Note: the PDK is modified. The flow below ran on ASAP7 with modified .lib files, in which the cells' delays, pin capacitances and power were randomly rescaled. The results are therefore not those of the original ASAP7. The other PDK files (.lef, .gds, wire RC) are unchanged.

## config.mk

```make
export PLATFORM = asap7
export DESIGN_NAME = game_sequencer
export DESIGN_NICKNAME = d
export VERILOG_FILES = /design/src/rtl/tetris_pkg.sv /design/src/rtl/gravity_timer.sv /design/src/rtl/game_sequencer.sv
export SDC_FILE = /design/constraint.sdc
export NUM_CORES = 1
export LEC_CHECK = 0
export BC_NLDM_LIB_FILES = /design/modified/asap7sc7p5t_AO_RVT_FF_nldm_211120.lib /design/modified/asap7sc7p5t_INVBUF_RVT_FF_nldm_220122.lib /design/modified/asap7sc7p5t_OA_RVT_FF_nldm_211120.lib /design/modified/asap7sc7p5t_SIMPLE_RVT_FF_nldm_211120.lib /design/modified/asap7sc7p5t_SEQ_RVT_FF_nldm_220123.lib
export BUFFER_PORTS_ARGS = -buffer_cell BUFx3_ASAP7_75t_R
export CAP_MARGIN = 15
export CELL_PAD_IN_SITES_DETAIL_PLACEMENT = 0
export CELL_PAD_IN_SITES_GLOBAL_PLACEMENT = 1
export CORE_MARGIN = 1.2
export CORE_UTILIZATION = 43
export CORNER = BC
export CTS_CLUSTER_SIZE = 30
export DETAILED_ROUTE_END_ITERATION = 8
export GPL_ROUTABILITY_DRIVEN = 0
export GPL_TIMING_DRIVEN = 0
export MAX_ROUTING_LAYER = M5
export PLACE_DENSITY = 0.75
export SLEW_MARGIN = 10
export SYNTH_ARGS = -nofsm -noshare
export SYNTH_HDL_FRONTEND = slang
export SYNTH_SLANG_ARGS = --single-unit
```

## constraint.sdc

```tcl
# times in ps, capacitances in fF
create_clock -name clk -period 365 [get_ports clk]
set_input_delay 73 -clock clk [delete_from_list [all_inputs] [get_ports clk]]
set_output_delay 73 -clock clk [all_outputs]
set_load 2 [all_outputs]
```

## src/rtl/tetris_pkg.sv

```systemverilog
// tetris_pkg
//   Shared types and constants for the Tetris game-flow sequencer.
//   - ROWS / ROW_W : playfield height and row index width
//   - seq_state_t  : sequencer FSM states (also exported as a debug port)
//   - line_score() : points per line-clear count, only built when SCORE_EN
//                    is defined
package tetris_pkg;

  localparam int ROWS  = 20;
  localparam int ROW_W = $clog2(ROWS);

  typedef enum logic [3:0] {
    IDLE        = 4'd0,
    SPAWN       = 4'd1,
    SPAWN_CHK   = 4'd2,
    FALL        = 4'd3,
    LOCK_WAIT   = 4'd4,
    CLEAR_SCAN  = 4'd5,
    CLEAR_SHIFT = 4'd6,
    CLEAR_DONE  = 4'd7,
    GAME_OVER   = 4'd8
  } seq_state_t;

`ifdef SCORE_EN
  // Base points for clearing 0..4 lines in one lock; scaled by (level+1).
  function automatic logic [10:0] line_score(input logic [2:0] n);
    logic [10:0] pts;
    case (n)
      3'd1:    pts = 11'd40;
      3'd2:    pts = 11'd100;
      3'd3:    pts = 11'd300;
      3'd4:    pts = 11'd1200;
      default: pts = 11'd0;
    endcase
    return pts;
  endfunction
`endif

endpackage

```

## src/rtl/gravity_timer.sv

```systemverilog
// gravity_timer
//   Counts gravity ticks for the falling piece and issues a one-cycle drop
//   strobe when the level-dependent period elapses, or on every tick while
//   soft_drop is held.
//   Ports:
//     clk, reset      : clock, asynchronous active-low reset
//     clear           : synchronous counter clear (new game)
//     run             : counting allowed (piece falling and not touching)
//     tick            : one-cycle gravity tick strobe
//     soft_drop       : drop on every tick
//     level[4:0]      : current level, sets period = max(GRAV_MIN, GRAV_BASE-level)
//     drop            : combinational drop strobe, coincident with the tick
module gravity_timer #(
  parameter int GRAV_BASE = 16,
  parameter int GRAV_MIN  = 1
) (
  input  logic       clk,
  input  logic       reset,
  input  logic       clear,
  input  logic       run,
  input  logic       tick,
  input  logic       soft_drop,
  input  logic [4:0] level,
  output logic       drop
);

  localparam int CW = $clog2(GRAV_BASE + 1);

  logic [CW-1:0] grav_cnt;
  logic [CW-1:0] period;
  logic [CW:0]   cnt_inc;

  // Clamp before subtracting so high levels never wrap the period.
  always_comb begin
    if (int'(level) + GRAV_MIN >= GRAV_BASE) period = CW'(GRAV_MIN);
    else                                     period = CW'(GRAV_BASE - int'(level));
  end

  assign cnt_inc = {1'b0, grav_cnt} + (CW+1)'(1);
  assign drop    = run & tick & (soft_drop | (cnt_inc >= {1'b0, period}));

  always_ff @(posedge clk or negedge reset) begin
    if (!reset) begin
      grav_cnt <= '0;
    end else if (clear) begin
      grav_cnt <= '0;
    end else if (run && tick) begin
      if (drop) grav_cnt <= '0;
      else      grav_cnt <= cnt_inc[CW-1:0];
    end
  end

endmodule

```

## src/rtl/game_sequencer.sv

```systemverilog
// game_sequencer
//   Game-flow controller: spawn, gravity drops, lock delay, row-by-row line
//   clearing, level/line bookkeeping and game-over.
//   Optional build macro: SCORE_EN (adds the score output and scoring logic).
//   Ports:
//     clk, reset     : clock, asynchronous active-low reset
//     tick           : one-cycle gravity tick
//     start          : begin a game from IDLE or GAME_OVER
//     soft_drop      : drop on every tick while high
//     touching       : active piece rests on stack/floor
//     spawn_blocked  : freshly spawned piece overlaps fixed cells
//     row_full       : row at row_sel is fully occupied
//     spawn_en/drop_en/lock_en/shift_en : datapath enable strobes
//     row_sel        : row under test / shift boundary
//     playing, game_over : status
//     level, lines   : current level (sat. 31), total cleared lines (sat.)
//     score          : (SCORE_EN only) saturating score
//     seq_state      : FSM state, for debug and checkers
//
//   Strobe semantics: every *_en output is a single-cycle pulse with no
//   backpressure; at most one of them is high in any cycle. spawn_en and
//   shift_en are decoded from state; drop_en and lock_en are qualified by the
//   tick of the same cycle.
module game_sequencer
  import tetris_pkg::*;
#(
  parameter int GRAV_BASE       = 16,
  parameter int GRAV_MIN        = 1,
  parameter int LOCK_TICKS      = 2,
  parameter int LINES_PER_LEVEL = 10
) (
  input  logic             clk,
  input  logic             reset,
  input  logic             tick,
  input  logic             start,
  input  logic             soft_drop,
  input  logic             touching,
  input  logic             spawn_blocked,
  input  logic             row_full,
  output logic             spawn_en,
  output logic             drop_en,
  output logic             lock_en,
  output logic [ROW_W-1:0] row_sel,
  output logic             shift_en,
  output logic             playing,
  output logic             game_over,
  output logic [4:0]       level,
  output logic [15:0]      lines,
`ifdef SCORE_EN
  output logic [23:0]      score,
`endif
  output seq_state_t       seq_state
);

  localparam int LW = $clog2(LOCK_TICKS + 1);

  seq_state_t     state, state_d;
  logic [LW-1:0]  lock_cnt;
  logic [LW:0]    lock_nxt;
  logic           lock_hit;
  logic [2:0]     cleared;
  logic [16:0]    lines_sum;
  logic [15:0]    next_thresh;
  logic           game_start;
  logic           timer_run;

  assign seq_state  = state;
  assign game_start = start && ((state == IDLE) || (state == GAME_OVER));
  assign timer_run  = (state == FALL) && !touching;
  assign lock_nxt   = {1'b0, lock_cnt} + (LW+1)'(1);
  assign lock_hit   = lock_nxt >= (LW+1)'(LOCK_TICKS);
  assign lines_sum  = {1'b0, lines} + {14'd0, cleared};

  gravity_timer #(
    .GRAV_BASE (GRAV_BASE),
    .GRAV_MIN  (GRAV_MIN)
  ) u_gravity_timer (
    .clk       (clk),
    .reset     (reset),
    .clear     (game_start),
    .run       (timer_run),
    .tick      (tick),
    .soft_drop (soft_drop),
    .level     (level),
    .drop      (drop_en)
  );

  always_ff @(posedge clk or negedge reset) begin
    if (!reset) state <= IDLE;
    else        state <= state_d;
  end

  always_comb begin
    state_d   = state;
    spawn_en  = 1'b0;
    lock_en   = 1'b0;
    shift_en  = 1'b0;
    playing   = 1'b0;
    game_over = 1'b0;
    case (state)
      IDLE: begin
        if (start) state_d = SPAWN;
      end
      SPAWN: begin
        playing  = 1'b1;
        spawn_en = 1'b1;
        state_d  = SPAWN_CHK;
      end
      SPAWN_CHK: begin
        playing = 1'b1;
        state_d = spawn_blocked ? GAME_OVER : FALL;
      end
      FALL: begin
        playing = 1'b1;
        if (tick && touching) state_d = LOCK_WAIT;
      end
      LOCK_WAIT: begin
        playing = 1'b1;
        // A lateral move off the ledge cancels the lock delay.
        if (!touching) begin
          state_d = FALL;
        end else if (tick && lock_hit) begin
          lock_en = 1'b1;
          state_d = CLEAR_SCAN;
        end
      end
      CLEAR_SCAN: begin
        playing = 1'b1;
        if (row_full)            state_d = CLEAR_SHIFT;
        else if (row_sel == '0)  state_d = CLEAR_DONE;
      end
      CLEAR_SHIFT: begin
        playing  = 1'b1;
        shift_en = 1'b1;
        state_d  = CLEAR_SCAN;
      end
      CLEAR_DONE: begin
        playing = 1'b1;
        state_d = SPAWN;
      end
      GAME_OVER: begin
        game_over = 1'b1;
        // Restart clears the same bookkeeping as a start from IDLE, then
        // spawns directly so a one-cycle start pulse is enough.
        if (start) state_d = SPAWN;
      end
      default: state_d = IDLE;
    endcase
  end

  // Lock delay counter, row scan pointer and per-lock cleared-line count.
  always_ff @(posedge clk or negedge reset) begin
    if (!reset) begin
      lock_cnt <= '0;
      row_sel  <= ROW_W'(ROWS - 1);
      cleared  <= '0;
    end else begin
      if (game_start) begin
        lock_cnt <= '0;
        row_sel  <= ROW_W'(ROWS - 1);
        cleared  <= '0;
      end
      case (state)
        FALL: begin
          if (tick && touching) lock_cnt <= '0;
        end
        LOCK_WAIT: begin
          if (touching && tick) begin
            lock_cnt <= lock_nxt[LW-1:0];
            if (lock_hit) begin
              row_sel <= ROW_W'(ROWS - 1);
              cleared <= '0;
            end
          end
        end
        CLEAR_SCAN: begin
          if (!row_full && (row_sel != '0)) row_sel <= row_sel - ROW_W'(1);
        end
        CLEAR_SHIFT: begin
          // row_sel stays put: the row above has just moved into it.
          cleared <= (cleared == 3'd4) ? 3'd4 : cleared + 3'd1;
        end
        default: ;
      endcase
    end
  end

  // Lines and level. Level catches up one step per cycle whenever lines has
  // reached the next threshold, avoiding a divider.
  always_ff @(posedge clk or negedge reset) begin
    if (!reset) begin
      lines       <= '0;
      level       <= '0;
      next_thresh <= 16'(LINES_PER_LEVEL);
    end else if (game_start) begin
      lines       <= '0;
      level       <= '0;
      next_thresh <= 16'(LINES_PER_LEVEL);
    end else begin
      if (state == CLEAR_DONE) lines <= lines_sum[16] ? 16'hFFFF : lines_sum[15:0];
      if ((level != 5'd31) && (lines >= next_thresh)) begin
        level       <= level + 5'd1;
        next_thresh <= next_thresh + 16'(LINES_PER_LEVEL);
      end
    end
  end

`ifdef SCORE_EN
  logic [16:0] clear_pts;
  logic [23:0] score_add;
  logic [24:0] score_sum;

  assign clear_pts = 17'({1'b0, level} + 6'd1) * 17'(line_score(cleared));

  always_comb begin
    score_add = '0;
    if (state == CLEAR_DONE)       score_add = 24'(clear_pts);
    else if (drop_en && soft_drop) score_add = 24'd1;
  end

  assign score_sum = {1'b0, score} + {1'b0, score_add};

  always_ff @(posedge clk or negedge reset) begin
    if (!reset)          score <= '0;
    else if (game_start) score <= '0;
    else                 score <= score_sum[24] ? 24'hFFFFFF : score_sum[23:0];
  end
`endif

endmodule

```

## asap7_excerpts/config.mk

```make
# From asap7/config.mk (excerpt)
# A value set with ?= is a default, which the design's own settings replace.
export DONT_USE_CELLS          = *x1p*_ASAP7* *xp*_ASAP7*
export DONT_USE_CELLS          += SDF* ICG*
export PLACE_DENSITY ?= 0.60
export MIN_ROUTING_LAYER       ?= M2
export MIN_CLK_ROUTING_LAYER   ?= M4
export MAX_ROUTING_LAYER       ?= M7
```

## asap7_excerpts/tech.lef

```lef
# From asap7/lef/asap7_tech_1x_201209.lef (excerpt)
LAYER M1
  TYPE ROUTING ;
  DIRECTION VERTICAL ;
  PITCH 0.036 ;
  WIDTH 0.018 ;
END M1
LAYER M2
  TYPE ROUTING ;
  DIRECTION HORIZONTAL ;
  WIDTH 0.018 ;
  PITCH 0.045 0.036 ;
END M2
LAYER M3
  TYPE ROUTING ;
  DIRECTION VERTICAL ;
  PITCH 0.036 ;
  WIDTH 0.018 ;
END M3
LAYER M4
  TYPE ROUTING ;
  DIRECTION HORIZONTAL ;
  PITCH 0.048 ;
  WIDTH 0.024 ;
END M4
LAYER M5
  TYPE ROUTING ;
  DIRECTION VERTICAL ;
  PITCH 0.048 ;
  WIDTH 0.024 ;
END M5
LAYER M6
  TYPE ROUTING ;
  DIRECTION HORIZONTAL ;
  PITCH 0.064 ;
  WIDTH 0.032 ;
END M6
LAYER M7
  TYPE ROUTING ;
  DIRECTION VERTICAL ;
  PITCH 0.064 ;
  WIDTH 0.032 ;
  TYPE ROUTING ;
  DIRECTION VERTICAL ;
END M7
# From asap7/lef/asap7sc7p5t_28_R_1x_220121a.lef (excerpt)
SITE asap7sc7p5t
  CLASS CORE ;
  SIZE 0.054 BY 0.270 ;
END asap7sc7p5t
```

## asap7_excerpts/setRC.tcl

```tcl
# From asap7/setRC.tcl (excerpt)
# Resistance in kohm and capacitance in fF, per um of wire. Final timing uses extracted values instead.
set_layer_rc -layer M2 -resistance 4.62311E-02 -capacitance 1.84542E-01
set_layer_rc -layer M3 -resistance 3.63251E-02 -capacitance 1.53955E-01
set_layer_rc -layer M4 -resistance 2.03083E-02 -capacitance 1.89434E-01
set_layer_rc -layer M5 -resistance 1.93005E-02 -capacitance 1.71593E-01
set_layer_rc -layer M6 -resistance 1.18619E-02 -capacitance 1.76146E-01
set_layer_rc -layer M7 -resistance 1.25311E-02 -capacitance 1.47030E-01
set_wire_rc -signal -resistance 3.23151E-02 -capacitance 1.73323E-01
set_wire_rc -clock -resistance 5.13971E-02 -capacitance 1.44549E-01
```

## asap7_excerpts/modified/cells.lib

```liberty
/* modified .lib: these are not the original PDK's values */
/* An excerpt, not the whole library; the values are the modified ones that the flow read. It holds,
   for a selection of cell families, the type with the most total area after synthesis of run 1. It
   also covers part of the worst setup path after layout of run 1. Some of that path's arcs have
   their delay table, with only the index points near the path's slews and loads. Of an arc's
   conditions, only those that set its delay on the path are kept. Further tables are examples, with
   their first few index points only. Units and nominal conditions, the same in each file, are given
   once. Everything else is left out. */
/* /design/modified/asap7sc7p5t_AO_RVT_FF_nldm_211120.lib (modified) */
library (asap7sc7p5t_AO_RVT_FF_nldm_211120) {
  delay_model : table_lookup;
  capacitive_load_unit (1,ff);
  leakage_power_unit : "1pW";
  time_unit : "1ps";
  voltage_unit : "1V";
  nom_voltage : 0.77;
  lu_table_template (delay_template_7x7_x1) {
    variable_1 : input_net_transition;
    variable_2 : total_output_net_capacitance;
  }
  cell (AO21x1_ASAP7_75t_R) {
    area : 0.08748;
    leakage_power () {
      value : 48.3889;
    }
    pin (Y) {
      direction : output;
      function : "(A1 * A2) + (B)";
      max_capacitance : 46.08;
    }
    pin (A1) {
      direction : input;
      capacitance : 0.582808;
      rise_capacitance : 0.582808;
      fall_capacitance : 0.574901;
    }
    pin (A2) {
      direction : input;
      capacitance : 0.596123;
      rise_capacitance : 0.596123;
      fall_capacitance : 0.595961;
    }
    pin (B) {
      direction : input;
      capacitance : 0.596395;
      rise_capacitance : 0.589209;
      fall_capacitance : 0.596395;
    }
  }
  cell (AO32x1_ASAP7_75t_R) {
    area : 0.11664;
    pin (Y) {
      direction : output;
      function : "(A1 * A2 * A3) + (B1 * B2)";
      max_capacitance : 46.08;
      timing () {
        related_pin : "A2";
        timing_sense : positive_unate;
        timing_type : combinational;
        when : "(A1 * A3 * B1 * !B2)";
        cell_fall (delay_template_7x7_x1) {
          index_1 ("10, 20");
          index_2 ("0.72, 1.44");
          values ( \
            "23.1084, 25.7461", \
            "25.5889, 28.2189" \
          );
        }
      }
    }
    pin (A1) {
      direction : input;
      capacitance : 0.522577;
      rise_capacitance : 0.517971;
      fall_capacitance : 0.522577;
    }
    pin (A2) {
      direction : input;
      capacitance : 0.441553;
      rise_capacitance : 0.441553;
      fall_capacitance : 0.438405;
    }
    pin (A3) {
      direction : input;
      capacitance : 0.486401;
      rise_capacitance : 0.486401;
      fall_capacitance : 0.483002;
    }
    pin (B1) {
      direction : input;
      capacitance : 0.456754;
      rise_capacitance : 0.456049;
      fall_capacitance : 0.456754;
    }
    pin (B2) {
      direction : input;
      capacitance : 0.416504;
      rise_capacitance : 0.416504;
      fall_capacitance : 0.411678;
    }
  }
}
/* /design/modified/asap7sc7p5t_INVBUF_RVT_FF_nldm_220122.lib (modified) */
library (asap7sc7p5t_INVBUF_RVT_FF_nldm_211120) {
  lu_table_template (delay_template_7x7_x1) {
    variable_1 : input_net_transition;
    variable_2 : total_output_net_capacitance;
  }
  cell (BUFx2_ASAP7_75t_R) {
    area : 0.0729;
    leakage_power () {
      value : 68.7131;
    }
    pin (Y) {
      direction : output;
      function : "A";
      max_capacitance : 92.16;
    }
    pin (A) {
      direction : input;
      capacitance : 0.582812;
      rise_capacitance : 0.582812;
      fall_capacitance : 0.582473;
    }
  }
  cell (BUFx3_ASAP7_75t_R) {
    area : 0.08748;
    pin (Y) {
      direction : output;
      function : "A";
      max_capacitance : 92.16;
      timing () {
        related_pin : "A";
        timing_sense : positive_unate;
        timing_type : combinational;
        cell_fall (delay_template_7x7_x1) {
          index_1 ("10, 20");
          index_2 ("1.44, 2.88");
          values ( \
            "25.3721, 28.3375", \
            "31.0472, 34.0056" \
          );
        }
      }
    }
    pin (A) {
      direction : input;
      capacitance : 0.700448;
      rise_capacitance : 0.7003;
      fall_capacitance : 0.700448;
    }
  }
  cell (INVx1_ASAP7_75t_R) {
    area : 0.04374;
    leakage_power () {
      value : 28.3761;
    }
    pin (Y) {
      direction : output;
      function : "!A";
      max_capacitance : 46.08;
      timing () {
        related_pin : "A";
        timing_sense : negative_unate;
        timing_type : combinational;
        cell_rise (delay_template_7x7_x1) {
          index_1 ("5, 10, 20");
          index_2 ("0.72, 1.44, 2.88");
          values ( \
            "6.33211, 8.73981, 13.4545", \
            "8.13408, 10.7901, 15.4835", \
            "10.6842, 14.2122, 19.7714" \
          );
        }
      }
    }
    pin (A) {
      direction : input;
      capacitance : 0.690553;
      rise_capacitance : 0.690515;
      fall_capacitance : 0.690553;
    }
  }
}
/* /design/modified/asap7sc7p5t_OA_RVT_FF_nldm_211120.lib (modified) */
library (asap7sc7p5t_OA_RVT_FF_nldm_211120) {
  lu_table_template (delay_template_7x7_x1) {
    variable_1 : input_net_transition;
    variable_2 : total_output_net_capacitance;
  }
  power_lut_template (power_template_7x7_x1) {
    variable_1 : input_transition_time;
    variable_2 : total_output_net_capacitance;
  }
  cell (OA211x2_ASAP7_75t_R) {
    area : 0.11664;
    leakage_power () {
      value : 80.2051;
    }
    pin (Y) {
      direction : output;
      function : "(A1 * B * C) + (A2 * B * C)";
      max_capacitance : 92.16;
      timing () {
        related_pin : "A1";
        timing_sense : positive_unate;
        timing_type : combinational;
        cell_fall (delay_template_7x7_x1) {
          index_1 ("5, 10");
          index_2 ("1.44, 2.88");
          values ( \
            "25.4724, 28.6464", \
            "26.6555, 29.8449" \
          );
        }
      }
      internal_power () {
        related_pin : "C";
        when : "(!A1 * A2 * B)";
        rise_power (power_template_7x7_x1) {
          index_1 ("5, 10");
          index_2 ("1.44, 2.88");
          values ( \
            "0.239452, 0.245712", \
            "0.237232, 0.24328" \
          );
        }
      }
    }
    pin (A1) {
      direction : input;
      capacitance : 0.519519;
      rise_capacitance : 0.515173;
      fall_capacitance : 0.519519;
    }
    pin (A2) {
      direction : input;
      capacitance : 0.547602;
      rise_capacitance : 0.547264;
      fall_capacitance : 0.547602;
    }
    pin (B) {
      direction : input;
      capacitance : 0.419536;
      rise_capacitance : 0.419536;
      fall_capacitance : 0.413079;
    }
    pin (C) {
      direction : input;
      capacitance : 0.429371;
      rise_capacitance : 0.429371;
      fall_capacitance : 0.421576;
    }
  }
}
/* /design/modified/asap7sc7p5t_SIMPLE_RVT_FF_nldm_211120.lib (modified) */
library (asap7sc7p5t_SIMPLE_RVT_FF_nldm_250407) {
  lu_table_template (delay_template_7x7) {
    variable_1 : input_net_transition;
    variable_2 : total_output_net_capacitance;
  }
  power_lut_template (power_template_7x7) {
    variable_1 : input_transition_time;
    variable_2 : total_output_net_capacitance;
  }
  cell (AND2x2_ASAP7_75t_R) {
    area : 0.08748;
    cell_leakage_power : 43.867;
    leakage_power () {
      value : 43.867;
    }
    pin (Y) {
      direction : output;
      function : "(A * B)";
      max_capacitance : 92.16;
    }
    pin (A) {
      direction : input;
      capacitance : 0.689943;
      rise_capacitance : 0.689943;
      fall_capacitance : 0.676168;
    }
    pin (B) {
      direction : input;
      capacitance : 0.703953;
      rise_capacitance : 0.70289;
      fall_capacitance : 0.703953;
    }
  }
  cell (AND3x1_ASAP7_75t_R) {
    area : 0.08748;
    pin (Y) {
      direction : output;
      function : "(A * B * C)";
      max_capacitance : 46.08;
      timing () {
        related_pin : "A";
        timing_sense : positive_unate;
        timing_type : combinational;
        cell_rise (delay_template_7x7) {
          index_1 ("5, 10, 20");
          index_2 ("0.72, 1.44, 2.88");
          values ( \
            "16.5154, 19.1996, 23.783", \
            "17.8321, 20.5013, 25.0776", \
            "20.442, 23.1253, 27.716" \
          );
        }
      }
    }
    pin (A) {
      direction : input;
      capacitance : 0.797053;
      rise_capacitance : 0.795955;
      fall_capacitance : 0.797053;
    }
    pin (B) {
      direction : input;
      capacitance : 0.747185;
      rise_capacitance : 0.747185;
      fall_capacitance : 0.733557;
    }
    pin (C) {
      direction : input;
      capacitance : 0.787409;
      rise_capacitance : 0.787409;
      fall_capacitance : 0.772843;
    }
  }
  cell (MAJx2_ASAP7_75t_R) {
    area : 0.13122;
    cell_leakage_power : 96.6396;
    leakage_power () {
      value : 96.6396;
    }
    pin (Y) {
      direction : output;
      function : "(A * B) + (A * C) + (B * C)";
      max_capacitance : 92.16;
      timing () {
        related_pin : "A";
        timing_sense : positive_unate;
        timing_type : combinational;
        cell_rise (delay_template_7x7) {
          index_1 ("5, 10");
          index_2 ("1.44, 2.88");
          values ( \
            "18.2529, 21.0769", \
            "19.8393, 22.6589" \
          );
        }
      }
    }
    pin (A) {
      direction : input;
      capacitance : 0.640286;
      rise_capacitance : 0.640286;
      fall_capacitance : 0.63999;
    }
    pin (B) {
      direction : input;
      capacitance : 1.21318;
      rise_capacitance : 1.20246;
      fall_capacitance : 1.21318;
    }
    pin (C) {
      direction : input;
      capacitance : 1.04475;
      rise_capacitance : 1.04227;
      fall_capacitance : 1.04475;
    }
  }
  cell (NAND2x1_ASAP7_75t_R) {
    area : 0.08748;
    cell_leakage_power : 56.9578;
    leakage_power () {
      value : 56.9578;
    }
    pin (Y) {
      direction : output;
      function : "(!A) + (!B)";
      max_capacitance : 46.08;
      timing () {
        related_pin : "B";
        timing_sense : negative_unate;
        timing_type : combinational;
        cell_fall (delay_template_7x7) {
          index_1 ("10, 20");
          index_2 ("0.72, 1.44");
          values ( \
            "6.09031, 7.88591", \
            "7.37594, 9.7595" \
          );
        }
      }
    }
    pin (A) {
      direction : input;
      capacitance : 1.10056;
      rise_capacitance : 1.10056;
      fall_capacitance : 1.06622;
    }
    pin (B) {
      direction : input;
      capacitance : 1.10216;
      rise_capacitance : 1.10052;
      fall_capacitance : 1.10216;
    }
  }
  cell (NOR2x1_ASAP7_75t_R) {
    area : 0.08748;
    cell_leakage_power : 19.2666;
    leakage_power () {
      value : 19.2666;
    }
    pin (Y) {
      direction : output;
      function : "(!A * !B)";
      max_capacitance : 46.08;
      timing () {
        related_pin : "B";
        timing_sense : negative_unate;
        timing_type : combinational;
        cell_fall (delay_template_7x7) {
          index_1 ("10, 20, 40");
          index_2 ("0.72, 1.44, 2.88");
          values ( \
            "8.37061, 10.7053, 14.8435", \
            "10.3961, 13.4833, 18.4202", \
            "13.1171, 17.1299, 23.6087" \
          );
        }
      }
    }
    pin (A) {
      direction : input;
      capacitance : 0.91513;
      rise_capacitance : 0.88431;
      fall_capacitance : 0.91513;
    }
    pin (B) {
      direction : input;
      capacitance : 0.92752;
      rise_capacitance : 0.92752;
      fall_capacitance : 0.925873;
    }
  }
  cell (OR3x1_ASAP7_75t_R) {
    area : 0.08748;
    cell_leakage_power : 46.5963;
    leakage_power () {
      value : 46.5963;
    }
    pin (Y) {
      direction : output;
      function : "(A) + (B) + (C)";
      max_capacitance : 46.08;
      timing () {
        related_pin : "A";
        timing_sense : positive_unate;
        timing_type : combinational;
        cell_rise (delay_template_7x7) {
          index_1 ("5, 10");
          index_2 ("0.72, 1.44");
          values ( \
            "13.081, 15.8066", \
            "14.9238, 17.6528" \
          );
        }
      }
      internal_power () {
        related_pin : "C";
        rise_power (power_template_7x7) {
          index_1 ("5, 10");
          index_2 ("0.72, 1.44");
          values ( \
            "0.248776, 0.256917", \
            "0.242583, 0.249057" \
          );
        }
      }
    }
    pin (A) {
      direction : input;
      capacitance : 0.607936;
      rise_capacitance : 0.607936;
      fall_capacitance : 0.606794;
    }
    pin (B) {
      direction : input;
      capacitance : 0.570264;
      rise_capacitance : 0.559358;
      fall_capacitance : 0.570264;
    }
    pin (C) {
      direction : input;
      capacitance : 0.601029;
      rise_capacitance : 0.588842;
      fall_capacitance : 0.601029;
    }
  }
  cell (TIEHIx1_ASAP7_75t_R) {
    area : 0.04374;
    cell_leakage_power : 0.441071;
    leakage_power () {
      value : 0.441071;
    }
    pin (H) {
      direction : output;
      function : "1";
    }
  }
  cell (XNOR2x2_ASAP7_75t_R) {
    area : 0.16038;
    cell_leakage_power : 128.123;
    leakage_power () {
      value : 128.123;
    }
    pin (Y) {
      direction : output;
      function : "(A * B) + (!A * !B)";
      max_capacitance : 92.16;
      timing () {
        related_pin : "B";
        timing_sense : non_unate;
        timing_type : combinational;
        cell_rise (delay_template_7x7) {
          index_1 ("10, 20, 40");
          index_2 ("1.44, 2.88, 5.76");
          values ( \
            "37.1891, 41.0641, 48.0185", \
            "41.6937, 45.5664, 52.5261", \
            "47.8526, 51.7292, 58.6925" \
          );
        }
      }
    }
    pin (A) {
      direction : input;
      capacitance : 1.29869;
      rise_capacitance : 1.291;
      fall_capacitance : 1.29869;
    }
    pin (B) {
      direction : input;
      capacitance : 1.21721;
      rise_capacitance : 1.21721;
      fall_capacitance : 1.10186;
    }
  }
}
/* /design/modified/asap7sc7p5t_SEQ_RVT_FF_nldm_220123.lib (modified) */
library (asap7sc7p5t_SEQ_RVT_FF_nldm_220123) {
  lu_table_template (delay_template_7x7) {
    variable_1 : input_net_transition;
    variable_2 : total_output_net_capacitance;
  }
  power_lut_template (passive_power_template_7x1) {
    variable_1 : input_transition_time;
  }
  cell (DFFASRHQNx1_ASAP7_75t_R) {
    area : 0.37908;
    leakage_power () {
      value : 81.9885;
    }
    pin (QN) {
      direction : output;
      function : "IQN";
      max_capacitance : 46.08;
      timing () {
        related_pin : "CLK";
        timing_sense : non_unate;
        timing_type : rising_edge;
        cell_rise (delay_template_7x7) {
          index_1 ("40, 80, 160");
          index_2 ("0.72, 1.44");
          values ( \
            "72.6228, 78.3038", \
            "80.8864, 86.5955", \
            "91.6095, 97.2955" \
          );
        }
      }
    }
    pin (CLK) {
      direction : input;
      capacitance : 0.659129;
      rise_capacitance : 0.659129;
      fall_capacitance : 0.658875;
      internal_power () {
        when : "(!D * !RESETN * !SETN * !QN)";
        rise_power (passive_power_template_7x1) {
          index_1 ("5, 10, 20");
          values ( \
            "0.304395, 0.299991, 0.295725" \
          );
        }
      }
    }
    pin (D) {
      direction : input;
      capacitance : 0.816692;
      rise_capacitance : 0.816692;
      fall_capacitance : 0.812869;
    }
    pin (RESETN) {
      direction : input;
      capacitance : 1.05181;
      rise_capacitance : 1.05181;
      fall_capacitance : 1.0484;
    }
    pin (SETN) {
      direction : input;
      capacitance : 1.52544;
      rise_capacitance : 1.52236;
      fall_capacitance : 1.52544;
    }
    ff (IQN,IQNN) {
      clear : "!SETN";
      clocked_on : "CLK";
      next_state : "!D";
      preset : "!RESETN";
    }
  }
}
```

The following results are with the modified .lib, not the original.
Word-level counts from Yosys, hierarchy flattened --
Cells that the tools add are included.
Word-level totals: flip-flop bits (word level) 56, bits of input ports 8, output and inout port bits 36, logic and storage cells 97
Cells by class: $add $sub $neg 9, $lt $le $gt $ge 4, eq/ne operators 14, multiplexer cells 40, bitwise gates (word level) 3, reductions and logical operators 19
Operators with widths (number):
- 16-bit two-way mux | 5
- 5-bit two-way mux | 10
- 32-bit by 6-bit greater-or-equal comparator with 1-bit output, second input constant | 1
- 4-bit case mux with 8 select lines | 1
- 4-bit two-way mux | 7
- 16-bit by 3-bit adder with 17-bit output | 1
- 16-bit by 4-bit adder with 16-bit output, second input constant | 1
- 4-bit by 3-bit == test with 1-bit output, second input constant | 4
- 16-bit greater-or-equal comparator | 1
- 5-bit by 1-bit adder with 6-bit output, second input constant | 2
- 3-bit two-way mux | 4
- 5-bit case mux with 2 select lines | 1
- 4-bit by 2-bit == test with 1-bit output, second input constant | 2
- 1-bit logical AND | 7
- 1-bit two-way mux | 7
- 7-bit OR reduction | 1
- 6-bit by 5-bit greater-or-equal comparator with 1-bit output | 1
- 2-bit two-way mux | 3
- 3-bit inequality test, second input constant | 2
- 3-bit case mux with 2 select lines | 1
- 2-bit nonzero test | 3
- 5-bit by 1-bit adder with 5-bit output, second input constant | 1
- 5-bit logical NOT | 1
- 5-bit inequality test, second input constant | 1
- 18 further kinds | 21

Longest topological paths before layout --
Gate-level depths: netlist of run 1.
depth after elaboration 9, gate-level depth with buffers 10, mapped depth without buffers 8

Cells and area by module --
A second synthesis of run 1 with hierarchy kept.
Unflattened totals: cell total of the unflattened synthesis 421, area total of the unflattened synthesis 55.389 µm²
By module, submodules not included:
- game_sequencer | times used 1, cells each 359, area an instance 47.779 µm², sequential area each 18.954 µm²
- gravity_timer | times used 1, cells each 62, area an instance 7.611 µm², sequential area each 1.895 µm²

Least setup slack after synthesis of run 1 --
Ideal clock, no wire load.
kind reg-to-reg, from register next_thresh[10], to register next_thresh[2], library setup time 24.4 ps, arrival 358.8 ps, required time 340.6 ps, slack -18.3 ps, stages on the path, launching flop included 9, buffers on the path 2, period minus slack after synthesis 383.3 ps, cell sequence DFFASRHQNx1 > XOR2x2 > OR4x1 > OR5x1 > OA211x2 > BUFx6f > BUFx12f > OR4x1 > NAND2x1
Between the ends: cells in the longest elaborated chain, start to end 3
Ends and longest elaborated chain:
- from (decl) | RTL line game_sequencer.sv:63 | logic [15:0] next_thresh;
- from (signal assigned) | RTL line game_sequencer.sv:194 | next_thresh <= 16'(LINES_PER_LEVEL);
- from (signal assigned) | RTL line game_sequencer.sv:198 | next_thresh <= 16'(LINES_PER_LEVEL);
- from (signal assigned) | RTL line game_sequencer.sv:203 | next_thresh <= next_thresh + 16'(LINES_PER_LEVEL);
- 16-bit greater-or-equal comparator | RTL line game_sequencer.sv:201 | if ((level != 5'd31) && (lines >= next_thresh)) begin
- 1-bit logical AND | RTL line game_sequencer.sv:201
- 2-bit nonzero test (no source line)
Every way passes these cells. A chain may end at the register's enable or synchronous reset.

Worst setup path after layout of run 1 --
from register level[1], to output drop_en
Between the ends: cells in the longest elaborated chain, start to end 6, elaborated cells between the ends (all ways) 7, those cells by class add/sub: 2; order compare: 2; mux: 1; bitwise: 2
Ends and longest elaborated chain:
- from (decl) | RTL line game_sequencer.sv:47 | output logic [4:0] level,
- from (signal assigned) | RTL line game_sequencer.sv:202 | level <= level + 5'd1;
- 5-bit by 1-bit adder with 6-bit output | RTL line gravity_timer.sv:35 | if (int'(level) + GRAV_MIN >= GRAV_BASE) period = CW'(GRAV_MIN);
- 32-bit by 6-bit greater-or-equal comparator with 1-bit output | RTL line gravity_timer.sv:35
- 5-bit two-way mux * | RTL line gravity_timer.sv:35
- 6-bit by 5-bit greater-or-equal comparator with 1-bit output * | RTL line gravity_timer.sv:40 | assign drop = run & tick & (soft_drop | (cnt_inc >= {1'b0, period}));
- 1-bit OR * | RTL line gravity_timer.sv:40
- 1-bit bitwise AND * | RTL line gravity_timer.sv:40
- to (decl) | RTL line game_sequencer.sv:41 | output logic drop_en,
Mark *: on every way between the ends. The rest lies on a longest branch, timed or not.

Cells and area after synthesis of run 1, for the excerpt's cell types --
Cells by type:
- DFFASRHQNx1 | number 55, total area 20.849 µm²
- OA211x2 | number 33, total area 3.849 µm²
- OR3x1 | number 31, total area 2.712 µm²
- AO21x1 | number 28, total area 2.449 µm²
- INVx1 | number 52, total area 2.274 µm²
- NAND2x1 | number 19, total area 1.662 µm²
- AND2x2 | number 17, total area 1.487 µm²
- AND3x1 | number 16, total area 1.400 µm²
- NOR2x1 | number 14, total area 1.225 µm²
- XNOR2x2 | number 7, total area 1.123 µm²
- BUFx2 | number 15, total area 1.094 µm²
- AO32x1 | number 5, total area 0.583 µm²
- MAJx2 | number 4, total area 0.525 µm²
- BUFx3 | number 2, total area 0.175 µm²
- TIEHIx1 | number 1, total area 0.044 µm²
- types not in the excerpt (20) | number 112, total area 13.137 µm²
- all cells | number 411, total area 54.588 µm²

Cell delays on the worst setup path of the routed design of run 1 --
Loads are pin plus wire capacitance. Wire resistance can move a delay away from a plain table lookup.
Start of the path: kind reg-to-output, launch clock arrival 91.2 ps
Arc by arc:
- DFFASRHQNx1 | pins CLK -> QN, transitions rise -> rise, wire delay to the input 0.0 ps, input transition 46.5 ps, fanout 1, output load 1.36 fF, cell delay 79.0 ps
- BUFx6f | pins A -> Y, transitions rise -> rise, wire delay to the input 0.0 ps, input transition 28.5 ps, fanout 6, output load 4.83 fF, cell delay 32.7 ps
- AND3x1 | pins A -> Y, transitions rise -> rise, wire delay to the input 0.8 ps, input transition 16.9 ps, fanout 2, output load 2.35 fF, cell delay 25.1 ps
- XNOR2x2 | pins B -> Y, transitions rise -> rise, wire delay to the input 0.3 ps, input transition 20.3 ps, fanout 1, output load 1.23 fF, cell delay 41.2 ps
- NAND2x1 | pins B -> Y, transitions rise -> fall, wire delay to the input 0.1 ps, input transition 14.6 ps, fanout 2, output load 1.26 fF, cell delay 8.2 ps
- AO32x1 | pins A2 -> Y, transitions fall -> fall, wire delay to the input 0.1 ps, input transition 13.1 ps, fanout 1, output load 0.61 fF, cell delay 23.5 ps
- OA211x2 | pins A1 -> Y, transitions fall -> fall, wire delay to the input 0.0 ps, input transition 8.7 ps, fanout 1, output load 1.91 fF, cell delay 27.4 ps
- NOR2x2 | pins B -> Y, transitions fall -> rise, wire delay to the input 0.1 ps, input transition 14.1 ps, fanout 2, output load 2.08 fF, cell delay 10.9 ps
- NOR2x1 | pins B -> Y, transitions rise -> fall, wire delay to the input 0.2 ps, input transition 13.8 ps, fanout 1, output load 0.80 fF, cell delay 9.4 ps
- BUFx3 | pins A -> Y, transitions fall -> fall, wire delay to the input 0.1 ps, input transition 17.7 ps, fanout 1, output load 2.17 fF, cell delay 31.2 ps
At the end point: arrival 381.6 ps, required time 292.0 ps, slack -89.6 ps

The following results are with the modified .lib, not the original.
==> metrics.csv, run 1 <==
stage,metric,value,unit
outcome,status,"complete, but fails checks",
outcome,violations,negative setup slack,
setup_path,start_kind,flop,
timing,finalCritPeriodShare,1.25,
place,io_buffers,43,
setup_path,cpPeakStageDelay,79,ps
cells_and_area,diodes,0,
grt,grt_pass1_wl,2060,um
clocking,cts_tree,done,
floorplan,initial_core_util,0.441,
clocking,clk_latency,92,ps
cells_and_area,final_cells,653,
cells_and_area,final_area,70.9,um^2
clocking,clock_path_buffers,2,
grt,m4_usage,0.0145,
cells_and_area,finalNetCount,579,
place,dpl.hpwl,895,um
flow_run,cap_viol_max_count,0,
grt,grt_pass1_vias,4232,
setup_path,critPathTopFamily,flip-flops,
setup_path,crit_fanout,6,
timing,hold_viol_final,0,
setup_path,cp_cell_sequence,"BUFx6f, AND3x1, XNOR2x2, NAND2x1, AO32x1, OA211x2, NOR2x2, NOR2x1, BUFx3",
yosys,synth.distinct_cells,35,
timing,slew_violations,0,
yosys,async_reset_ff_frac,1.00,
routing,m2_length,514,um
setup_path,critical_path_class,flop to primary output,
routing,wirelength,1290,um
grt,grt_busiest_layer,M2,
cells_and_area,final_common_cell,BUFx3,
yosys,syn-cell-area,54.6,um^2
routing,drtIter0Drc,93,
setup_path,critical_path_buf_inv_count,2,
floorplan,die_w,13.7,um
floorplan,rows,41,
routing,dr_wl_m3,645,um
routing,vias,4587,
place,place_area,63.9,um^2
routing,wl_m4,90,um
pwr,ir_worst_vdd,10.4,mV
setup_path,arrival,382,ps
cells_and_area,n_fill_cell,711,
floorplan,die_area,187,um^2
clocking,htree_num_levels,2,
routing,drc,0,
worst_hold_path,hp-class,input port to flop,
timing,worst_pin_slew,103,ps
grt,grt_usage,0.113,
timing,maxSlewHeadroom,0.678,
clocking,cts_buffers,5,
routing,viasPerCell,7.02,
cells_and_area,syn_to_final_growth,29.9,%
pwr,powerDensity,17500,nW/um^2
routing,wire_per_inst,1.98,um
yosys,postSynthAreaPerCell,0.133,um^2
routing,firstDrtPassIters,3,
timing,min_period,455,ps
grt,use_m2,0.208,
yosys,syn_inst,411,
timing,rsz0062_at_grt,true,
yosys,yosysWarnings,1,
timing,clock_skew,6.06,ps
yosys,ys.flop_type,DFFASRHQNx1,
timing,layout_setup_ws,-89.6,ps
clocking,clock-sinks,55,
grt,grt_max_degree,16,
cells_and_area,layout-drive-gt1-share,0.408,
clocking,root_buffer,BUFx4,
setup_path,cp_slowest_cell,DFFASRHQNx1,
floorplan,dieHeight,13.7,um
yosys,ys_seq_elements,55,
routing,ant_nets,0,
floorplan,ios,44,
yosys,yosysSeqAreaShare,0.382,
grt,m3_usage,0.176,
timing,fmax,2200,MHz
setup_path,critPathRequiredTime,292,ps
cells_and_area,final_cell_mix,"BUFx3, DFFASRHQNx1, TIEHIx1",
pwr,leakagePower,30.8,nW
floorplan,core_area,124,um^2
clocking,clkSlewWorstSetupHoldPaths,47,ps
timing,finalSetupViolCount,27,
place,placed_cells,593,
setup_path,crit_path_end_kind,primary output,
grt,grt_overflow,0,
[final timing paths]
path | from | endpoint | slack [ps] | depth (start not counted)
max | level[1]$_DFFE_PN0P_ | drop_en | -90 | 9
min | touching | seq_state[1]$_DFFE_PN0P_ | 6 | 3
max reg2reg | lines[6]$_DFFE_PN0P_ | lines[2]$_DFFE_PN0P_ | -23 | 8
min reg2reg | lock_cnt[1]$_DFF_PN0_ | lock_cnt[1]$_DFF_PN0_ | 71 | 1
max in group asynchronous | reset | next_thresh[1]$_DFFE_PN1P_ | 256 | 4
min in group asynchronous | reset | level[3]$_DFFE_PN0P_ | 16 | 3
[power breakdown]
part	total, mW	internal (mW)	switching (mW)
Combinational	0.812	0.405	0.407
Clock	0.119	0.0312	0.0877
Sequential	0.311	0.240	0.0713
[per-stage QoR]
| stage | TNS (ps) | setup WS [ps] | hold slack (ps) | power, mW | utilization |
|---|---|---|---|---|---|
| after floorplan | -38.7 | -9.82 | 31.5 | 0.871 | - |
| after global placement | -533 | -26.9 | 69.0 | 0.989 | 0.510 |
| after detailed placement | -599 | -29.6 | 70.3 | 0.997 | 0.517 |
| after CTS | -361 | -90.5 | 1.36 | 1.22 | 0.565 |
| after global routing | -557 | -103 | 0.184 | 1.29 | 0.573 |
| final | -331 | -89.6 | 5.70 | 1.24 | 0.573 |
[synthesized netlist by cell type (8+ instances only)]
library cell	number	area (um^2)
DFFASRHQNx1	55	20.8
INVx1	52	2.27
OA211x2	33	3.85
OR3x1	31	2.71
OAI21x1	30	3.50
AO21x1	28	2.45
NAND2x1	19	1.66
AND2x2	17	1.49
AND3x1	16	1.40
BUFx2	15	1.09
NOR2x1	14	1.22
OA21x2	13	1.33
OR2x2	11	0.962
OR4x1	10	1.02
AOI21x1	8	0.933
[state kept, by name, indices dropped and copies added, names as in the netlist]
register,cells
next_thresh,15
lines,16
seq_state,4
row_sel,5
level,5
lock_cnt,2
cleared,3
u_gravity_timer.grav_cnt,5
[tightest hold or removal path: stages]
cell     delay, ps
BUFx3           24
NAND2x1         10
AO32x1          19
[layout make-up]
type	count	area, um^2	area share
inverter	55	2.60	0.0366
sequential	55	20.8	0.294
multi-input combinational	280	29.8	0.421
timing repair buffer	103	10.4	0.146
clock inverter	3	0.160	0.00226
clock buffer	5	0.510	0.00720
tap	82	2.39	0.0337
buffer	15	1.79	0.0253
tie	55	2.41	0.0339
[what timing repair did]
| action | in CTS | in global routing |
|---|---|---|
| cloned | 3 | 0 |
| endpoints found under the hold margin | 16 | 0 |
| endpoints found under the setup margin | 44 | 40 |
| hold buffers | 3 | 0 |
| setup buffers | 41 | 12 |
| pin swaps | 44 | 21 |
| resized for setup | 40 | 11 |
[kinds of logic (layout without fill, tap and decap cells)]
group | after synthesis | in the layout | share of synthesized area
adders and majority gates | 5 | 5 | 0.0134
other | 1 | 55 | 0.000801
DFF | 55 | 55 | 0.382
AOI/OAI and AO/OA | 136 | 136 | 0.282
xor gates and xnor gates | 10 | 10 | 0.0296
and+or+nand+nor | 128 | 129 | 0.212
buffers and inverters | 76 | 181 | 0.0804
[layer usage]
layer / share of wire / vias to the layer above
M1: - / 1709
M2: 0.40 / 2591
M3: 0.50 / 255
M4: 0.070 / 32
M5: 0.031 / 0
M6: 0 / 0
M7: 0 / -
(Power assumes the default switching activity.)
==> inputs of run 2 (changes only) <==
CORE_UTILIZATION = 48   (was 43)
PLACE_DENSITY = 0.8   (was 0.75)
clock period = 472 ps   (was 365 ps; I/O delays follow)
The following results are with the modified .lib, not the original.
==> metrics.csv, run 2 (synthesized netlist as in run 1, its figures left out) <==
stage,metric,value,unit,change
floorplan,die_w,13.1,um,-4.4%
timing,hold_viol_final,0,,unchanged
setup_path,cp_cell_sequence,"BUFx6f, AND3x1, XNOR2x2, NAND2x1, AO32x1, OA211x2, NOR2x2, NOR2x1, BUFx3",,
clocking,htree_num_levels,2,,unchanged
pwr,ir_worst_vdd,7.11,mV,-32%
outcome,status,"complete, but fails checks",,
cells_and_area,final_cells,601,,-8.0%
setup_path,critical_path_depth,9,,unchanged
timing,finalCritPeriodShare,1.02,,
floorplan,ios,44,,unchanged
worst_hold_path,min_path_cells,3,,unchanged
flow_run,cap_viol_max_count,0,,unchanged
timing,maxSlewHeadroom,0.654,,-0.0242
place,placed_cells,584,,-1.5%
floorplan,dieHeight,13.1,um,-4.4%
clocking,clock-sinks,55,,unchanged
place,dpl.hpwl,828,um,-7.4%
timing,fmax,2080,MHz,
clocking,clkSlewWorstSetupHoldPaths,77,ps,+30 ps
routing,viasPerCell,6.91,,-1.6%
routing,drc,0,,unchanged
timing,worst_pin_slew,111,ps,+7.75 ps
cells_and_area,reg_top3,"lines: 16 flops, next_thresh: 15 flops",,
cells_and_area,diodes,0,,unchanged
timing,finalSetupViolCount,1,,-96%
worst_hold_path,hp-class,input port to flop,,
floorplan,core_area,109,um^2,-12%
routing,ant_nets,0,,unchanged
cells_and_area,finalNetCount,534,,-7.8%
cells_and_area,final_cell_mix,"DFFASRHQNx1, TIEHIx1, INVx1, BUFx3, OA211x2",,
place,io_buffers,43,,unchanged
timing,slew_violations,0,,unchanged
setup_path,crit_fanout,7,,+1
cells_and_area,layout-drive-gt1-share,0.335,,-0.0728
pwr,leakagePower,24.1,nW,-22%
floorplan,die_area,171,um^2,-8.6%
routing,drtIter0Drc,114,,+23%
timing,layout_setup_ws,-9.18,ps,+80.5 ps
cells_and_area,final_util,0.600,,+0.0274
pwr,power,0.889,mW,-28%
clocking,clk_latency,91,ps,about the same
routing,wl_m4,75,um,-17%
floorplan,rows,38,,-7.3%
setup_path,crit_path_end_kind,primary output,,
setup_path,critPathTopFamily,flip-flops,,
routing,wire_per_inst,1.84,um,-6.8%
pwr,powerDensity,13600,nW/um^2,-22%
timing,clock_skew,11.0,ps,+4.95 ps
grt,grt_overflow,0,,unchanged
setup_path,critPathRequiredTime,378,ps,+86 ps
routing,dr_wl_m3,537,um,-17%
routing,firstDrtPassIters,4,,+1
grt,grt_pass1_wl,1810,um,-12%
setup_path,arrival,387,ps,+5 ps
timing,min_period,481,ps,
setup_path,critical_path_buf_inv_count,2,,unchanged
clocking,clock_path_buffers,2,,unchanged
timing,rsz0062_at_grt,true,,
grt,grt_usage,0.106,,-0.00717
cells_and_area,largest_reg_flops,16,,unchanged
outcome,violations,negative setup slack,,
clocking,root_buffer,BUFx2,,
routing,wirelength,1110,um,-14%
cells_and_area,syn_to_final_growth,19.4,%,
routing,m2_length,462,um,-10%
grt,grt_max_degree,56,,+40
floorplan,initial_core_util,0.503,,+0.0615
routing,vias,4155,,-9.4%
setup_path,cpPeakStageDelay,86,ps,+7 ps
clocking,cts_tree,done,,
cells_and_area,largest_register,lines,,
grt,grt_pass1_vias,3814,,-9.9%
setup_path,reg2reg_depth,8,,unchanged
clocking,cts_buffers,5,,unchanged
setup_path,start_kind,flop,,
setup_path,cp_slowest_cell,DFFASRHQNx1,,
setup_path,critical_path_class,flop to primary output,,
run 2: cell types whose count changed in the layout (fill, tap and decap cells not counted), sizes merged:
cell	change
INV	-2
BUF	-43
NAND2	-1
run 2: what timing repair did:
action | in CTS | in global routing
endpoints found under the hold margin | 0 | 13
setup buffers | 6 | 2
cloned | 0 | 0
endpoints found under the setup margin | 1 | 1
hold buffers | 0 | 1
gates resized for setup | 3 | 0
pin swaps | 4 | 2
run 2: layout make-up:
| class | instances | area [um^2] |
|---|---|---|
| Buffer | 20 | 1.92 |
| Clock buffer | 6 | 0.802 |
| Multi-Input combinational cell | 279 | 29.4 |
| Timing Repair Buffer | 54 | 5.12 |
| Tie cell | 55 | 2.41 |
| Inverter | 55 | 2.46 |
| Sequential cell | 55 | 20.8 |
| Clock inverter | 1 | 0.0437 |
| Fill cell | 646 | 43.4 |
| Tap cell | 76 | 2.22 |
run 2: per-layer routing:
layer,up-vias,part of all wire,GRT usage
M4,30,0.068,0.0126
M3,200,0.49,0.162
M5,0,0.028,0.0215
M1,1618,-,-
M6,0,0,-
M2,2307,0.42,0.200
M7,-,0,-
run 2: final timing paths:
path	start	end	slack (ps)
max in group asynchronous	reset	next_thresh[3]$_DFFE_PN1P_	320
min in group asynchronous	reset	lines[15]$_DFFE_PN0P_	22
hold / removal	tick	lock_cnt[0]$_DFF_PN0_	14
setup reg to reg	next_thresh[10]$_DFFE_PN0P_	next_thresh[2]$_DFFE_PN0P_	46
hold reg to reg	lock_cnt[1]$_DFF_PN0_	lock_cnt[1]$_DFF_PN0_	70
setup / recovery	level[1]$_DFFE_PN0P_	drop_en	-9
run 2: power by group:
group / internal, mW / switching [mW]
clock: 0.0379 / 0.0667
sequential: 0.188 / 0.0580
combinational: 0.260 / 0.278
run 2: stage by stage:
step	hold WS (ps)	setup TNS (ps)	setup WS, ps	instance area (um^2)
2_1_floorplan	52.9	0	88.7	56.9
3_3_place_gp	69.2	0	69.9	62.9
3_5_place_dp	71.0	0	66.8	62.9
4_1_cts	11.8	-12.5	-12.5	64.4
5_1_grt	7.39	-24.6	-24.6	65.2
6_report	14.4	-9.18	-9.18	65.2
run 2: tightest hold or removal path, cell delays in order:
cell and delay [ps]:
BUFx3 22, NAND2x1 12, OAI22x1 9
==> inputs of run 3 (changes only) <==
ABC_AREA = 1   (was not set)
PLACE_DENSITY = 0.79   (was 0.8)
The following results are with the modified .lib, not the original.
==> metrics.csv, run 3 <==
stage,metric,value,unit,change
pwr,powerDensity,17500,nW/um^2,+28%
cells_and_area,diodes,0,,unchanged
timing,slew_violations,0,,unchanged
routing,drc,0,,unchanged
setup_path,rr_startpoint,next_thresh[5]$_DFFE_PN0P_,,
grt,grt_usage,0.105,,-0.00131
pwr,swShare,0.553,,+0.0996
cells_and_area,final_cells,701,,+17%
setup_path,critPathRequiredTime,378,ps,about the same
floorplan,core_area,130,um^2,+20%
clocking,htree_num_levels,2,,unchanged
clocking,clock-sinks,55,,unchanged
grt,grt_pass1_vias,4285,,+12%
cells_and_area,largest_reg_flops,16,,unchanged
yosys,ys.flop_type,DFFASRHQNx1,,
timing,finalCritPeriodShare,0.973,,-0.0467
routing,vias,4472,,+7.6%
worst_hold_path,worstHoldStart,spawn_blocked,,
routing,wire_per_inst,1.74,um,-5.6%
routing,ant_nets,0,,unchanged
yosys,yosysSeqAreaShare,0.325,,-0.0566
timing,rsz0062_at_grt,true,,
routing,drtIter0Drc,95,,-17%
clocking,cts_buffers,5,,unchanged
flow_run,cap_viol_max_count,0,,unchanged
place,dpl.hpwl,967,um,+17%
place,post-place-ws,107,ps,+40.4 ps
pwr,ir_worst_vdd,4.71,mV,-34%
yosys,yosysTopAreaCellShare,0.325,,-0.0566
routing,wirelength,1220,um,+10%
cells_and_area,final_area,74.2,um^2,+14%
setup_path,arrival,365,ps,-22 ps
pwr,seq_power_share,0.206,,-0.071
yosys,yosysWarnings,1,,unchanged
yosys,ys_top_cells_by_count,"NAND2x1, INVx1, DFFASRHQNx1",,
setup_path,crit_path_end_kind,primary output,,
pwr,internal-power,0.581,mW,+19%
setup_path,start_kind,flop,,
timing,maxSlewHeadroom,0.681,,+0.0273
timing,finalSetupViolCount,0,,-1
yosys,yosysMostFrequentCell,NAND2x1,,
timing,fin_setup_tns,0,ps,+9.18 ps
routing,viasPerCell,6.38,,-7.7%
pwr,combPwrFrac,0.721,,+0.115
routing,firstDrtPassIters,3,,-1
cells_and_area,final_cell_mix,"NAND2x1, INVx1, DFFASRHQNx1, TIEHIx1, BUFx3",,
clocking,clock_path_buffers,2,,unchanged
cells_and_area,finalNetCount,625,,+17%
timing,hold_viol_final,0,,unchanged
grt,grt_pass1_wl,2030,um,+12%
timing,clock_skew,5.67,ps,-5.34 ps
cells_and_area,reg_top3,"lines: 16 flops, next_thresh: 15 flops",,
timing,worst_pin_slew,102,ps,-8.72 ps
grt,grt_max_degree,23,,-59%
setup_path,critical_path_class,flop to primary output,,
pwr,power,1.30,mW,+46%
yosys,syn-cell-area,64.1,um^2,+17%
floorplan,ios,44,,unchanged
cells_and_area,syn_to_final_growth,15.7,%,
place,placed_cells,691,,+18%
grt,grt_overflow,0,,unchanged
clocking,clkSlewWorstSetupHoldPaths,47,ps,-30 ps
timing,min_period,459,ps,-22.1 ps
setup_path,crit_fanout,4,,-3
clocking,root_buffer,BUFx4,,
setup_path,setup.worst_path.start,u_gravity_timer.grav_cnt[1]$_DFFE_PN0P_,,
yosys,ys_seq_elements,55,,unchanged
floorplan,dieHeight,14.0,um,+6.8%
floorplan,rows,42,,+11%
cells_and_area,final_common_cell,NAND2x1,,
worst_hold_path,hp-class,input port to flop,,
pwr,p_switching,0.718,mW,+78%
cells_and_area,layout-drive-gt1-share,0.232,,-0.103
floorplan,die_area,195,um^2,+14%
clocking,cts_tree,done,,
yosys,post-synth-top-area-cell,DFFASRHQNx1,,
yosys,async_reset_ff_frac,1.00,,unchanged
pwr,leakagePower,28.1,nW,+17%
yosys,synthTopCellsByArea,"DFFASRHQNx1, NAND2x1, OAI21x1, NOR2x1, XOR2x2",,
timing,fmax,2180,MHz,+4.8%
place,place_area,73.3,um^2,+16%
cells_and_area,largest_register,lines,,
floorplan,initial_core_util,0.491,,-0.0114
timing,layout_setup_ws,12.9,ps,+22.1 ps
yosys,postSynthAreaPerCell,0.126,um^2,-5.0%
floorplan,die_w,14.0,um,+6.8%
pwr,power_frac_clock,0.072,,-0.046
outcome,status,completed,,
clocking,clk_latency,91,ps,about the same
yosys,synth.distinct_cells,36,,+2.9%
place,io_buffers,43,,unchanged
yosys,syn_inst,508,,+24%
-- run 3: layout make-up --
class                      instances  area, um^2
buffer                            11        1.39
clock buffer                       5       0.510
clock inverter                     3       0.160
fill                             754        56.3
inverter                          83        3.91
multi-input combinational        357        37.8
sequential                        55        20.8
tap                               84        2.45
tie                               55        2.41
timing repair buffer              48        4.65
-- run 3: power by group through the flow --
stage	Clock, mW	Combinational, mW	Sequential (mW)
after CTS	0.0955	0.944	0.268
after detailed placement	0	0.938	0.272
after floorplan	0	0.799	0.264
after global routing	0.101	0.985	0.273
after global placement	0	0.930	0.272
final	0.0938	0.937	0.268
-- run 3: layer usage --
metal / GRT usage / vias up / wire [um]
M1: - / 1777 / -
M2: 0.184 / 2485 / 500
M3: 0.170 / 182 / 626
M4: 0.0155 / 28 / 64
M5: 0.0196 / 0 / 26
M6: - / 0 / 0
M7: - / - / 0
-- run 3: what timing repair did --
action | CTS | global route
endpoints found under the setup margin | 1 | 1
hold endpoints to repair | 14 | 0
setup buffers | 2 | 0
resized for setup | 0 | 1
hold buffers | 1 | 0
-- run 3: per-stage QoR --
| step | hold slack (ps) | utilization |
|---|---|---|
| final | 10.8 | 0.569 |
| after global routing | 5.61 | 0.569 |
| after CTS | 7.69 | 0.568 |
| after detailed placement | 64.2 | 0.562 |
| after global placement | 62.8 | 0.557 |
| after floorplan | 52.9 | - |
-- run 3: final timing paths --
| path | endpoint | slack [ps] | depth (start not counted) |
|---|---|---|---|
| setup / recovery | drop_en | 13 | 8 |
| hold / removal | seq_state[3]$_DFFE_PN0P_ | 11 | 3 |
| setup reg to reg | next_thresh[13]$_DFFE_PN0P_ | 120 | 14 |
| hold reg to reg | lines[3]$_DFFE_PN0P_ | 64 | 1 |
| max in group asynchronous | row_sel[1]$_DFF_PN1_ | 285 | 4 |
| min in group asynchronous | lines[2]$_DFFE_PN0P_ | 18 | 2 |
-- run 3: kinds of logic (layout without fill, tap and decap cells) --
family,count (synthesis),after routing,share of synthesized area
flops,55,55,0.325
fa+ha+maj,5,5,0.0114
compound gates,112,112,0.196
buf+inv,95,150,0.0835
other cells,1,55,0.000683
xor+xnor,22,22,0.0551
simple gates,218,218,0.328
-- run 3: critical path: stages (launching register included) --
cell	delay, ps
DFFASRHQNx1	95
NOR2x1	30
XOR2x2	58
NOR2x1	16
AOI21x1	13
AOI21x1	9
OAI21x1	14
INVx1	9
BUFx3	27
